### config.mk
export PLATFORM = asap7
export DESIGN_NAME = alu_issue_queue_flat
export DESIGN_NICKNAME = d
export VERILOG_FILES = /design/src/rtl/alu_issue_if.sv /design/src/rtl/alu_issue_queue.sv /design/src/flat_wrapper.sv
export SDC_FILE = /design/constraint.sdc
export NUM_CORES = 2
export LEC_CHECK = 0
export BUFFER_PORTS_ARGS = -buffer_cell BUFx2_ASAP7_75t_R
export CAP_MARGIN = 30
export CORE_MARGIN = 1
export CORE_UTILIZATION = 35
export CORNER = BC
export CTS_BUF_LIST = BUFx4_ASAP7_75t_R
export CTS_CLUSTER_DIAMETER = 10
export DETAILED_ROUTE_END_ITERATION = 10
export PLACE_DENSITY = 0.58
export SETUP_SLACK_MARGIN = 50.0
export SLEW_MARGIN = 20
export SYNTH_ARGS = -nofsm -noshare
export SYNTH_HDL_FRONTEND = slang
export SYNTH_SLANG_ARGS = --single-unit
### constraint.sdc
# times in ps, capacitances in fF
create_clock -name clk -period 560 [get_ports clk]
set_input_delay 112 -clock clk [delete_from_list [all_inputs] [get_ports clk]]
set_output_delay 112 -clock clk [all_outputs]
set_load 1 [all_outputs]
### src/rtl/alu_issue_if.sv
// Bundle between the execute-stage scheduler and its environment: dispatch
// request, CDB broadcast, ALU back-pressure, the registered issue packet and
// the occupancy count.
//
// Handshake semantics: a dispatch transfer happens on a rising clock edge
// where disp_valid && disp_ready. disp_ready depends only on the registered
// occupancy, never on disp_valid. The issue packet has no ready signal.
// alu_stall is sampled in the cycle before the issue register loads, and
// issue_valid marks a packet that is present for exactly one cycle.
interface alu_issue_if #(
    parameter int DEPTH  = 4,
    parameter int TAG_W  = 4,
    parameter int DATA_W = 32
);
    localparam int CNT_W = $clog2(DEPTH) + 1;

    logic              disp_valid;
    logic              disp_ready;
    logic              disp_src1_rdy;
    logic              disp_src2_rdy;
    logic [TAG_W-1:0]  disp_src1_tag;
    logic [TAG_W-1:0]  disp_src2_tag;
    logic [DATA_W-1:0] disp_src1_val;
    logic [DATA_W-1:0] disp_src2_val;
    logic              disp_dst_valid;
    logic [TAG_W-1:0]  disp_dst_tag;
    logic [2:0]        disp_alu_ctrl;
    logic              disp_funct7;
    logic              disp_pred;
    logic [DATA_W-1:0] disp_target;

    logic              cdb_valid;
    logic [TAG_W-1:0]  cdb_tag;
    logic [DATA_W-1:0] cdb_data;

    logic              alu_stall;

    logic              issue_valid;
    logic [DATA_W-1:0] issue_src_1;
    logic [DATA_W-1:0] issue_src_2;
    logic              issue_dst_valid;
    logic [TAG_W-1:0]  issue_dst_tag;
    logic [2:0]        issue_alu_ctrl;
    logic              issue_funct7;
    logic              issue_pred;
    logic [DATA_W-1:0] issue_target;

    logic [CNT_W-1:0]  count;

    // Environment side: dispatch stage, CDB and ALU.
    modport master (
        output disp_valid, disp_src1_rdy, disp_src2_rdy, disp_src1_tag, disp_src2_tag,
               disp_src1_val, disp_src2_val, disp_dst_valid, disp_dst_tag,
               disp_alu_ctrl, disp_funct7, disp_pred, disp_target,
               cdb_valid, cdb_tag, cdb_data, alu_stall,
        input  disp_ready, issue_valid, issue_src_1, issue_src_2, issue_dst_valid,
               issue_dst_tag, issue_alu_ctrl, issue_funct7, issue_pred, issue_target,
               count
    );

    // Issue queue side.
    modport slave (
        input  disp_valid, disp_src1_rdy, disp_src2_rdy, disp_src1_tag, disp_src2_tag,
               disp_src1_val, disp_src2_val, disp_dst_valid, disp_dst_tag,
               disp_alu_ctrl, disp_funct7, disp_pred, disp_target,
               cdb_valid, cdb_tag, cdb_data, alu_stall,
        output disp_ready, issue_valid, issue_src_1, issue_src_2, issue_dst_valid,
               issue_dst_tag, issue_alu_ctrl, issue_funct7, issue_pred, issue_target,
               count
    );
endinterface

### src/rtl/alu_issue_queue.sv
// Reservation station and oldest-first scheduler for the single-cycle ALU.
// Entries are kept compacted with slot 0 the oldest, so the select is a
// simple lowest-index priority pick.
//
// Optional feature macro: ALU_ISSUE_WAKEUP_BYPASS_EN. When defined, sources
// matched by the current CDB broadcast count as ready for this cycle's select
// and the broadcast value is forwarded into the issue packet.
module alu_issue_queue #(
    parameter int DEPTH  = 4,
    parameter int TAG_W  = 4,
    parameter int DATA_W = 32
) (
    input logic        clk,
    input logic        rst_n,
    input logic        flush,
    alu_issue_if.slave bus
);
    localparam int IDX_W = $clog2(DEPTH);
    localparam int CNT_W = IDX_W + 1;

    typedef struct packed {
        logic              valid;
        logic              s1_rdy;
        logic [TAG_W-1:0]  s1_tag;
        logic [DATA_W-1:0] s1_val;
        logic              s2_rdy;
        logic [TAG_W-1:0]  s2_tag;
        logic [DATA_W-1:0] s2_val;
        logic              dst_valid;
        logic [TAG_W-1:0]  dst_tag;
        logic [2:0]        alu_ctrl;
        logic              funct7;
        logic              pred;
        logic [DATA_W-1:0] target;
    } entry_t;

    entry_t            q      [DEPTH];
    entry_t            woke   [DEPTH];
    entry_t            q_next [DEPTH];
    entry_t            disp_e;
    entry_t            sel_e;
    logic [DEPTH-1:0]  wake1;
    logic [DEPTH-1:0]  wake2;
    logic [DEPTH-1:0]  cand;
    logic              sel_found;
    logic [IDX_W-1:0]  sel_idx;
    logic              disp_fire;
    logic              do_issue;
    logic [CNT_W-1:0]  cnt;
    logic [CNT_W-1:0]  cnt_next;
    logic [CNT_W-1:0]  wr_idx;

    logic              iss_valid;
    logic [DATA_W-1:0] iss_src_1;
    logic [DATA_W-1:0] iss_src_2;
    logic              iss_dst_valid;
    logic [TAG_W-1:0]  iss_dst_tag;
    logic [2:0]        iss_alu_ctrl;
    logic              iss_funct7;
    logic              iss_pred;
    logic [DATA_W-1:0] iss_target;

    // A same-cycle issue is deliberately not credited, keeping this path short.
    assign bus.disp_ready = (cnt != CNT_W'(DEPTH));
    assign bus.count      = cnt;
    assign disp_fire      = bus.disp_valid && bus.disp_ready;

    // CDB tag match per stored source; woke[] is the queue with this cycle's wakeups applied.
    always_comb begin
        for (int i = 0; i < DEPTH; i++) begin
            wake1[i] = q[i].valid && !q[i].s1_rdy && bus.cdb_valid && (q[i].s1_tag == bus.cdb_tag);
            wake2[i] = q[i].valid && !q[i].s2_rdy && bus.cdb_valid && (q[i].s2_tag == bus.cdb_tag);
            woke[i]  = q[i];
            if (wake1[i]) begin
                woke[i].s1_rdy = 1'b1;
                woke[i].s1_val = bus.cdb_data;
            end
            if (wake2[i]) begin
                woke[i].s2_rdy = 1'b1;
                woke[i].s2_val = bus.cdb_data;
            end
        end
    end

`ifdef ALU_ISSUE_WAKEUP_BYPASS_EN
    // Candidates include sources being woken right now (back-to-back dependent issue).
    always_comb begin
        for (int i = 0; i < DEPTH; i++) begin
            cand[i] = woke[i].valid && woke[i].s1_rdy && woke[i].s2_rdy;
        end
    end
`else
    // Candidates use registered ready bits only; a woken entry waits one cycle.
    always_comb begin
        for (int i = 0; i < DEPTH; i++) begin
            cand[i] = q[i].valid && q[i].s1_rdy && q[i].s2_rdy;
        end
    end
`endif

    // Oldest-first select: lowest-index candidate wins.
    always_comb begin
        sel_found = 1'b0;
        sel_idx   = '0;
        for (int i = DEPTH - 1; i >= 0; i--) begin
            if (cand[i]) begin
                sel_found = 1'b1;
                sel_idx   = IDX_W'(i);
            end
        end
    end

    // woke[] equals q[] for already-ready entries, so this also carries bypassed data.
    assign sel_e    = woke[sel_idx];
    assign do_issue = sel_found && !bus.alu_stall;

    // Build the dispatched entry, catching a broadcast of its own producer tag.
    always_comb begin
        disp_e           = '0;
        disp_e.valid     = 1'b1;
        disp_e.s1_tag    = bus.disp_src1_tag;
        disp_e.s2_tag    = bus.disp_src2_tag;
        disp_e.s1_rdy    = bus.disp_src1_rdy ||
                           (bus.cdb_valid && (bus.disp_src1_tag == bus.cdb_tag));
        disp_e.s2_rdy    = bus.disp_src2_rdy ||
                           (bus.cdb_valid && (bus.disp_src2_tag == bus.cdb_tag));
        disp_e.s1_val    = bus.disp_src1_rdy ? bus.disp_src1_val : bus.cdb_data;
        disp_e.s2_val    = bus.disp_src2_rdy ? bus.disp_src2_val : bus.cdb_data;
        disp_e.dst_valid = bus.disp_dst_valid;
        disp_e.dst_tag   = bus.disp_dst_tag;
        disp_e.alu_ctrl  = bus.disp_alu_ctrl;
        disp_e.funct7    = bus.disp_funct7;
        disp_e.pred      = bus.disp_pred;
        disp_e.target    = bus.disp_target;
    end

    // Next queue image: apply wakeups, compact over the issued slot, then append the dispatch.
    always_comb begin
        for (int i = 0; i < DEPTH; i++) begin
            q_next[i] = woke[i];
        end
        if (do_issue) begin
            for (int i = 0; i < DEPTH - 1; i++) begin
                if (IDX_W'(i) >= sel_idx) begin
                    q_next[i] = woke[i + 1];
                end
            end
            q_next[DEPTH-1] = '0;
        end
        wr_idx = cnt - CNT_W'(do_issue);
        if (disp_fire) begin
            for (int i = 0; i < DEPTH; i++) begin
                if (CNT_W'(i) == wr_idx) begin
                    q_next[i] = disp_e;
                end
            end
        end
        cnt_next = cnt + CNT_W'(disp_fire) - CNT_W'(do_issue);
    end

    // Queue storage and occupancy; flush discards everything including same-cycle traffic.
    always_ff @(posedge clk or negedge rst_n) begin
        if (!rst_n) begin
            cnt <= '0;
            for (int i = 0; i < DEPTH; i++) begin
                q[i] <= '0;
            end
        end else if (flush) begin
            cnt <= '0;
            for (int i = 0; i < DEPTH; i++) begin
                q[i] <= '0;
            end
        end else begin
            cnt <= cnt_next;
            for (int i = 0; i < DEPTH; i++) begin
                q[i] <= q_next[i];
            end
        end
    end

    // Issue register: loads the selected entry; valid for one cycle per issue.
    always_ff @(posedge clk or negedge rst_n) begin
        if (!rst_n) begin
            iss_valid     <= 1'b0;
            iss_src_1     <= '0;
            iss_src_2     <= '0;
            iss_dst_valid <= 1'b0;
            iss_dst_tag   <= '0;
            iss_alu_ctrl  <= '0;
            iss_funct7    <= 1'b0;
            iss_pred      <= 1'b0;
            iss_target    <= '0;
        end else if (flush) begin
            iss_valid     <= 1'b0;
            iss_src_1     <= '0;
            iss_src_2     <= '0;
            iss_dst_valid <= 1'b0;
            iss_dst_tag   <= '0;
            iss_alu_ctrl  <= '0;
            iss_funct7    <= 1'b0;
            iss_pred      <= 1'b0;
            iss_target    <= '0;
        end else begin
            iss_valid <= do_issue;
            if (do_issue) begin
                iss_src_1     <= sel_e.s1_val;
                iss_src_2     <= sel_e.s2_val;
                iss_dst_valid <= sel_e.dst_valid;
                iss_dst_tag   <= sel_e.dst_tag;
                iss_alu_ctrl  <= sel_e.alu_ctrl;
                iss_funct7    <= sel_e.funct7;
                iss_pred      <= sel_e.pred;
                iss_target    <= sel_e.target;
            end
        end
    end

    assign bus.issue_valid     = iss_valid;
    assign bus.issue_src_1     = iss_src_1;
    assign bus.issue_src_2     = iss_src_2;
    assign bus.issue_dst_valid = iss_dst_valid;
    assign bus.issue_dst_tag   = iss_dst_tag;
    assign bus.issue_alu_ctrl  = iss_alu_ctrl;
    assign bus.issue_funct7    = iss_funct7;
    assign bus.issue_pred      = iss_pred;
    assign bus.issue_target    = iss_target;
endmodule

### src/flat_wrapper.sv
// flat-port wrapper written by rule: the top's interface ports become plain ports
module alu_issue_queue_flat 
#(
    parameter int DEPTH  = 4,
    parameter int TAG_W  = 4,
    parameter int DATA_W = 32
)
  (clk, rst_n, flush, bus_disp_valid, bus_disp_src1_rdy, bus_disp_src2_rdy, bus_disp_src1_tag, bus_disp_src2_tag, bus_disp_src1_val, bus_disp_src2_val, bus_disp_dst_valid, bus_disp_dst_tag, bus_disp_alu_ctrl, bus_disp_funct7, bus_disp_pred, bus_disp_target, bus_cdb_valid, bus_cdb_tag, bus_cdb_data, bus_alu_stall, bus_disp_ready, bus_issue_valid, bus_issue_src_1, bus_issue_src_2, bus_issue_dst_valid, bus_issue_dst_tag, bus_issue_alu_ctrl, bus_issue_funct7, bus_issue_pred, bus_issue_target, bus_count);
  alu_issue_if #(.DEPTH(DEPTH), .TAG_W(TAG_W), .DATA_W(DATA_W)) bus_i ();
  input logic clk;
  input logic rst_n;
  input logic flush;
  input wire logic [$bits(bus_i.disp_valid)-1:0] bus_disp_valid;
  input wire logic [$bits(bus_i.disp_src1_rdy)-1:0] bus_disp_src1_rdy;
  input wire logic [$bits(bus_i.disp_src2_rdy)-1:0] bus_disp_src2_rdy;
  input wire logic [$bits(bus_i.disp_src1_tag)-1:0] bus_disp_src1_tag;
  input wire logic [$bits(bus_i.disp_src2_tag)-1:0] bus_disp_src2_tag;
  input wire logic [$bits(bus_i.disp_src1_val)-1:0] bus_disp_src1_val;
  input wire logic [$bits(bus_i.disp_src2_val)-1:0] bus_disp_src2_val;
  input wire logic [$bits(bus_i.disp_dst_valid)-1:0] bus_disp_dst_valid;
  input wire logic [$bits(bus_i.disp_dst_tag)-1:0] bus_disp_dst_tag;
  input wire logic [$bits(bus_i.disp_alu_ctrl)-1:0] bus_disp_alu_ctrl;
  input wire logic [$bits(bus_i.disp_funct7)-1:0] bus_disp_funct7;
  input wire logic [$bits(bus_i.disp_pred)-1:0] bus_disp_pred;
  input wire logic [$bits(bus_i.disp_target)-1:0] bus_disp_target;
  input wire logic [$bits(bus_i.cdb_valid)-1:0] bus_cdb_valid;
  input wire logic [$bits(bus_i.cdb_tag)-1:0] bus_cdb_tag;
  input wire logic [$bits(bus_i.cdb_data)-1:0] bus_cdb_data;
  input wire logic [$bits(bus_i.alu_stall)-1:0] bus_alu_stall;
  output wire logic [$bits(bus_i.disp_ready)-1:0] bus_disp_ready;
  output wire logic [$bits(bus_i.issue_valid)-1:0] bus_issue_valid;
  output wire logic [$bits(bus_i.issue_src_1)-1:0] bus_issue_src_1;
  output wire logic [$bits(bus_i.issue_src_2)-1:0] bus_issue_src_2;
  output wire logic [$bits(bus_i.issue_dst_valid)-1:0] bus_issue_dst_valid;
  output wire logic [$bits(bus_i.issue_dst_tag)-1:0] bus_issue_dst_tag;
  output wire logic [$bits(bus_i.issue_alu_ctrl)-1:0] bus_issue_alu_ctrl;
  output wire logic [$bits(bus_i.issue_funct7)-1:0] bus_issue_funct7;
  output wire logic [$bits(bus_i.issue_pred)-1:0] bus_issue_pred;
  output wire logic [$bits(bus_i.issue_target)-1:0] bus_issue_target;
  output wire logic [$bits(bus_i.count)-1:0] bus_count;
  assign bus_i.disp_valid = bus_disp_valid;
  assign bus_i.disp_src1_rdy = bus_disp_src1_rdy;
  assign bus_i.disp_src2_rdy = bus_disp_src2_rdy;
  assign bus_i.disp_src1_tag = bus_disp_src1_tag;
  assign bus_i.disp_src2_tag = bus_disp_src2_tag;
  assign bus_i.disp_src1_val = bus_disp_src1_val;
  assign bus_i.disp_src2_val = bus_disp_src2_val;
  assign bus_i.disp_dst_valid = bus_disp_dst_valid;
  assign bus_i.disp_dst_tag = bus_disp_dst_tag;
  assign bus_i.disp_alu_ctrl = bus_disp_alu_ctrl;
  assign bus_i.disp_funct7 = bus_disp_funct7;
  assign bus_i.disp_pred = bus_disp_pred;
  assign bus_i.disp_target = bus_disp_target;
  assign bus_i.cdb_valid = bus_cdb_valid;
  assign bus_i.cdb_tag = bus_cdb_tag;
  assign bus_i.cdb_data = bus_cdb_data;
  assign bus_i.alu_stall = bus_alu_stall;
  assign bus_disp_ready = bus_i.disp_ready;
  assign bus_issue_valid = bus_i.issue_valid;
  assign bus_issue_src_1 = bus_i.issue_src_1;
  assign bus_issue_src_2 = bus_i.issue_src_2;
  assign bus_issue_dst_valid = bus_i.issue_dst_valid;
  assign bus_issue_dst_tag = bus_i.issue_dst_tag;
  assign bus_issue_alu_ctrl = bus_i.issue_alu_ctrl;
  assign bus_issue_funct7 = bus_i.issue_funct7;
  assign bus_issue_pred = bus_i.issue_pred;
  assign bus_issue_target = bus_i.issue_target;
  assign bus_count = bus_i.count;
  alu_issue_queue #(.DEPTH(DEPTH), .TAG_W(TAG_W), .DATA_W(DATA_W)) u_core (.clk(clk), .rst_n(rst_n), .flush(flush), .bus(bus_i));
endmodule
After elaboration in Yosys (flattened, before gate mapping)
Index checks and enable logic that the tools add are counted.
{"block": "op_classes", "n_bitwise": 1, "eq_ne": 14, "mux": 57, "order_cmp": 4, "reduce_logical": 49, "n_addsub": 3}
{"op": "$mux 468", "count": 3}
{"op": "$mux 117", "count": 7}
{"op": "$mux 32", "count": 16}
{"op": "$bmux 117 s2", "count": 1}
{"op": "$mux 111", "count": 2}
{"op": "$eq 4x4->1", "count": 10}
{"op": "$logic_and 1x1->1", "count": 36}
{"op": "$mux 1", "count": 19}
{"op": "$logic_not 1->1", "count": 9}
{"op": "$mux 3", "count": 3}
{"op": "$mux 2", "count": 4}
{"op": "$mux 4", "count": 2}
{"op": "$eq 2x3->1 const A", "count": 2}
{"op": "$sub 3x1->3", "count": 2}
{"op": "$ge 1x2->1 const A", "count": 2}
{"op": "$add 3x1->3", "count": 1}
{"op": "$eq 1x3->1 const A", "count": 1}
{"op": "$ge 3x3->1 const B", "count": 1}
{"op": "$logic_not 3->1", "count": 1}
{"op": "$ne 3x3->1 const B", "count": 1}
{"op": "$not 2->3", "count": 1}
{"op": "$ge 2x2->1 const A", "count": 1}
{"op": "$logic_or 1x1->1", "count": 2}
{"op": "$reduce_bool 2->1", "count": 1}
{"block": "totals", "register_bits": 578, "out_inout_bits": 111, "inputBits": 158}

Longest topological paths before layout
{"block": "logic_depth", "depth_word": 12, "mapped_depth": 10}

Worst setup path before layout
No wires, ideal clock.
{"block": "synth_timing", "path_kind": "input to register", "start": "input port bus_cdb_tag[1]", "end": "register u_core.q[278] in the netlist's numbering", "slack_ps": 249.1, "arrival_time_ps": 296.2, "t_required_ps": 545.3, "path_stages": 10, "n_path_buf": 4, "path_cell_list": "BUFx3 OR2x2 OA211x2 BUFx2 AO21x1 BUFx2 BUFx3 OAI22x1 AO21x1 OA21x2"}
{"block": "synth_between", "elab_chain_len": 8}
{"element": "from (decl)", "line": "flat_wrapper.sv:27", "source": "input wire logic [$bits(bus_i.cdb_tag)-1:0] bus_cdb_tag;"}
{"element": "$eq 4x4->1", "line": "alu_issue_queue.sv:72", "source": "wake2[i] = q[i].valid && !q[i].s2_rdy && bus.cdb_valid && (q[i].s2_tag == bus.cdb_tag);"}
{"element": "$logic_and 1x1->1", "line": "alu_issue_queue.sv:72"}
{"element": "$mux 32", "line": "alu_issue_queue.sv:78", "source": "if (wake2[i]) begin"}
{"element": "$mux 117", "line": "alu_issue_queue.sv:144", "source": "if (IDX_W'(i) >= sel_idx) begin"}
{"element": "$mux 468 *", "line": "alu_issue_queue.sv:142", "source": "if (do_issue) begin"}
{"element": "$mux 117", "line": "alu_issue_queue.sv:153", "source": "if (CNT_W'(i) == wr_idx) begin"}
{"element": "$mux 468 *", "line": "alu_issue_queue.sv:151", "source": "if (disp_fire) begin"}
{"element": "$mux 468 *", "line": "alu_issue_queue.sv:168", "source": "end else if (flush) begin"}
{"element": "to (signal, indexed assignment)", "line": "alu_issue_queue.sv:176", "source": "q[i] <= q_next[i];"}
{"element": "to (decl)", "line": "alu_issue_queue.sv:37", "source": "entry_t q [DEPTH];"}
Every way passes the cells marked *; elsewhere a longest branch is shown, timed or not.
A chain may end at the register's enable or synchronous reset.

Worst setup path in the final report
{"block": "layout_timing", "start": "register u_core.q[312] in the netlist's numbering", "end": "register u_core.q[333] in the netlist's numbering"}
{"block": "layout_between", "elab_chain_len": 9}
{"element": "$logic_and 1x1->1 *", "line": "alu_issue_queue.sv:96", "source": "cand[i] = q[i].valid && q[i].s1_rdy && q[i].s2_rdy;"}
{"element": "$mux 1 or $mux 2 (tied branches) (2 in series)", "line": "alu_issue_queue.sv:106", "source": "if (cand[i]) begin"}
{"element": "$logic_and 1x1->1 or $ge 1x2->1 (tied branches)", "line": "alu_issue_queue.sv:115, alu_issue_queue.sv:144"}
{"element": "$sub 3x1->3 or $mux 117 (tied branches)", "line": "alu_issue_queue.sv:150, alu_issue_queue.sv:144"}
{"element": "$eq 1x3->1 or $mux 468 (tied branches)", "line": "alu_issue_queue.sv:153, alu_issue_queue.sv:142"}
{"element": "$mux 117", "line": "alu_issue_queue.sv:153"}
{"element": "$mux 468 *", "line": "alu_issue_queue.sv:151"}
{"element": "$mux 468 *", "line": "alu_issue_queue.sv:168"}
Marks and branches as above.

==> flow_summary.yaml <==
status:
  status: "finished, final reports clean"
final_layout:
  seqCellArea_um2: 219
  fin_nets: 4851
  fin_area_um2: 608
  area_growth_pct: 9.95
  post-route-util_pct: 38.9
  drive_gt1_share_pct: 39.5
  finalNonFillerCells: 5145
  multiInputGateArea_um2: 285
  fill_cells: 7921
  antenna_cells: 0
timing:
  max-slew-margin-rel_pct: 24.8
  tightest_slew_ps: 241
  finalSetupViolations: 0
  hold_viol_final: 0
  rsz0062_at_grt: "false"
  skew_ps: 8.87
  slew_viol_final: 0
  tns_ps: 0
  period_minus_slack_ps: 412
  finalCritPeriodShare_pct: 73.5
  worst_slack_ps: 148
  fmax_ghz: 2.43
cts:
  cts_buffers: 106
  cts_hold_buf: 0
  cts_max_level: 3
  postCtsSetupBuffers: 0
  ctsResizeCount: 0
  cts_buffer_depth: 3
  cts-root-buf: "BUFx4"
  clkTransAtPathRegs_ps: 15
  clock_latency_ps: 92
  cts_tree: "built"
  clkSinkCount: 578
job:
  maxCapViolCount: 0
critical_path:
  crit_arrival_ps: 496
  cp_num_buf_inv: 2
  slowest_delay_ps: 73
  slowest_stage: "OA211x2"
  critPathKind: "register to register"
  critPathCaptureType: "register"
  crit_required_ps: 645
  crit_chain: "OA33x2, NOR2x2, BUFx6f, BUFx16f, OA211x2, OA21x2"
  worstPathMaxFanout: 54
  critical_path.top_delay_family: "compound AO/OA/AOI/OAI gates"
  worstSetupStartpointType: "register"
logic_synthesis:
  synth_seq_cells: 578
  ys_seq_area_share_pct: 39.6
  syn-cell-area_um2: 553
  syn_avg_cell_area_um2: 0.136
  synth_cell_types: 42
  syn_inst: 4059
  yosys_warnings: 1
floorplanning:
  rows: 146
  start_util_pct: 35.4
  die_w_um: 41.8
  dieArea_um2: 1740
  ios: 269
  die_h_um: 41.8
  core_area_um2: 1560
pwr:
  leakage_uw: 0.327
  irDropWorstVdd_uv: 2400
  power-per-cell-area_nw_per_um2: 7070
detailed_routing:
  wl_mm: 19.0
  drtIter0Drc: 1321
  routedWlPerCell_um: 3.70
  viasPerCell: 9.11
  drt-pass1-iter-count: 4
  drc: 0
  drtAntennaViolNets: 0
  num_vias: 46900
grt:
  grt_pass1_vias: 40100
  track_usage_pct: 12.6
  grt_pass1_wl_mm: 26.7
  grt_max_degree: 118
  grt.overflow.total: 0
placed_design:
  place.detailed.hpwl_mm: 11.2
  dpl_cell_area_um2: 588
  globalplace.congestion: 0.576
  dpl.cell_count: 4945
  place_ws_ps: 139
  port_buffers: 268
hold_path:
  hold_class: "input pin to asynchronous set/reset pin"
through the flow:
stage,total power [µW],hold WS [ps]
floorplan,2700,42.0
global placement,2930,43.6
detailed placement,2940,43.3
CTS,4280,14.6
global route,4430,13.5
finish,4300,24.3
cell usage after synthesis:
master	instances	area share, %
OAI22x1	32	0.84
XNOR2x1	3	0.095
OR4x1	1	0.018
AOI211x1	42	1.3
AOI221x1	31	1.1
DFFASRHQNx1	578	40
AO222x2	32	1.0
NOR2x1	4	0.063
BUFx2	378	5.0
OR5x1	2	0.042
OA21x2	593	11
AOI22x1	65	1.7
FAx1	1	0.037
BUFx3	43	0.68
XOR2x1	1	0.032
XNOR2x2	3	0.087
OAI21x1	101	2.1
AO21x1	382	6.0
BUFx6f	8	0.21
OR3x2	1	0.018
OR3x1	31	0.49
NAND2x2	1	0.026
AND4x1	6	0.11
AND2x4	1	0.026
TIEHIx1	1	0.0079
AND2x2	314	5.0
AND4x2	1	0.021
NAND2x1	201	3.2
AND3x1	140	2.2
AND5x2	1	0.053
OA211x2	285	6.0
OR2x2	34	0.54
AO31x2	1	0.042
AO211x2	1	0.042
BUFx5	1	0.021
AO221x1	98	2.6
AOI21x1	28	0.59
OA33x2	2	0.053
NOR3x1	5	0.14
AO32x1	179	3.8
XOR2x2	35	1.0
INVx1	392	3.1
kinds of logic after synthesis:
kind of cell	count (synthesis)	share of synthesized area, %
AO/OA/AOI/OAI	1872	38.2
XOR/XNOR	42	1.23
adder cells (fa/ha/maj)	1	0.0369
buffers and inverters	822	8.99
flip-flops	578	39.6
other	1	0.00790
AND/OR/NAND/NOR	743	11.9
sequential cells by signal, summed over array words and instances, names as in the netlist:
register,count
u_core.q,468
u_core.bus.issue_funct7,1
u_core.bus.issue_dst_tag,4
u_core.bus.issue_src_1,32
u_core.bus.issue_alu_ctrl,3
u_core.bus.count,3
u_core.bus.issue_dst_valid,1
u_core.bus.issue_valid,1
u_core.bus.issue_target,32
u_core.bus.issue_src_2,32
u_core.bus.issue_pred,1
power by group:
part | internal (µW) | switching [µW] | total [µW]
Sequential | 1240 | 122 | 1360
Combinational | 767 | 815 | 1580
Clock | 714 | 646 | 1360
cells in the final DEF, fill, tap and decap left out, drive strengths merged, types with 6 or more instances in the layout:
master     instances
AND3             140
AOI21             28
XOR2              36
AOI22             65
DFFASRHQN        578
INV              421
AO21             382
OA21             593
OR2               34
AO32             179
OR3               32
AND4               7
TIEHI            578
AO222             32
NAND2            202
OA211            285
AOI221            31
AOI211            42
OAI21            101
AO221             98
BUF              544
OAI22             32
AND2             315
XNOR2              6
area by class of cell:
type	count	area share, %
sequential	578	36.0
inverter	392	2.83
clock inverter	29	0.292
multi-input combinational	2658	46.9
tap	366	1.75
timing repair buffer	378	5.32
tie	578	4.16
clock buffer	166	2.78
per-layer routing:
metal  share of wire (%)  wire length [µm]  GRT usage, %
M3                    48              9220          25.7
M6                 0.053                10             0
M7                     0                 0             0
M5                   3.5               672          2.90
M4                    13              2550          4.00
M2                    35              6570          28.9
worst paths after layout:
| path | from | endpoint | slack, ps | cells after the start |
|---|---|---|---|---|
| min | rst_n | u_core.bus.issue_src_1[6] | 24 | 1 |
| max reg2reg | u_core.q[312] | u_core.q[333] | 148 | 6 |
| min in group clk | bus_disp_target[21] | u_core.q[21] | 38 | 2 |
| max in group asynchronous | rst_n | u_core.bus.issue_target[11] | 396 | 2 |
| max | u_core.q[312] | u_core.q[333] | 148 | 6 |
| min reg2reg | u_core.bus.issue_alu_ctrl[2] | u_core.bus.issue_alu_ctrl[2] | 44 | 1 |
Power figures use the tool's default switching activity.
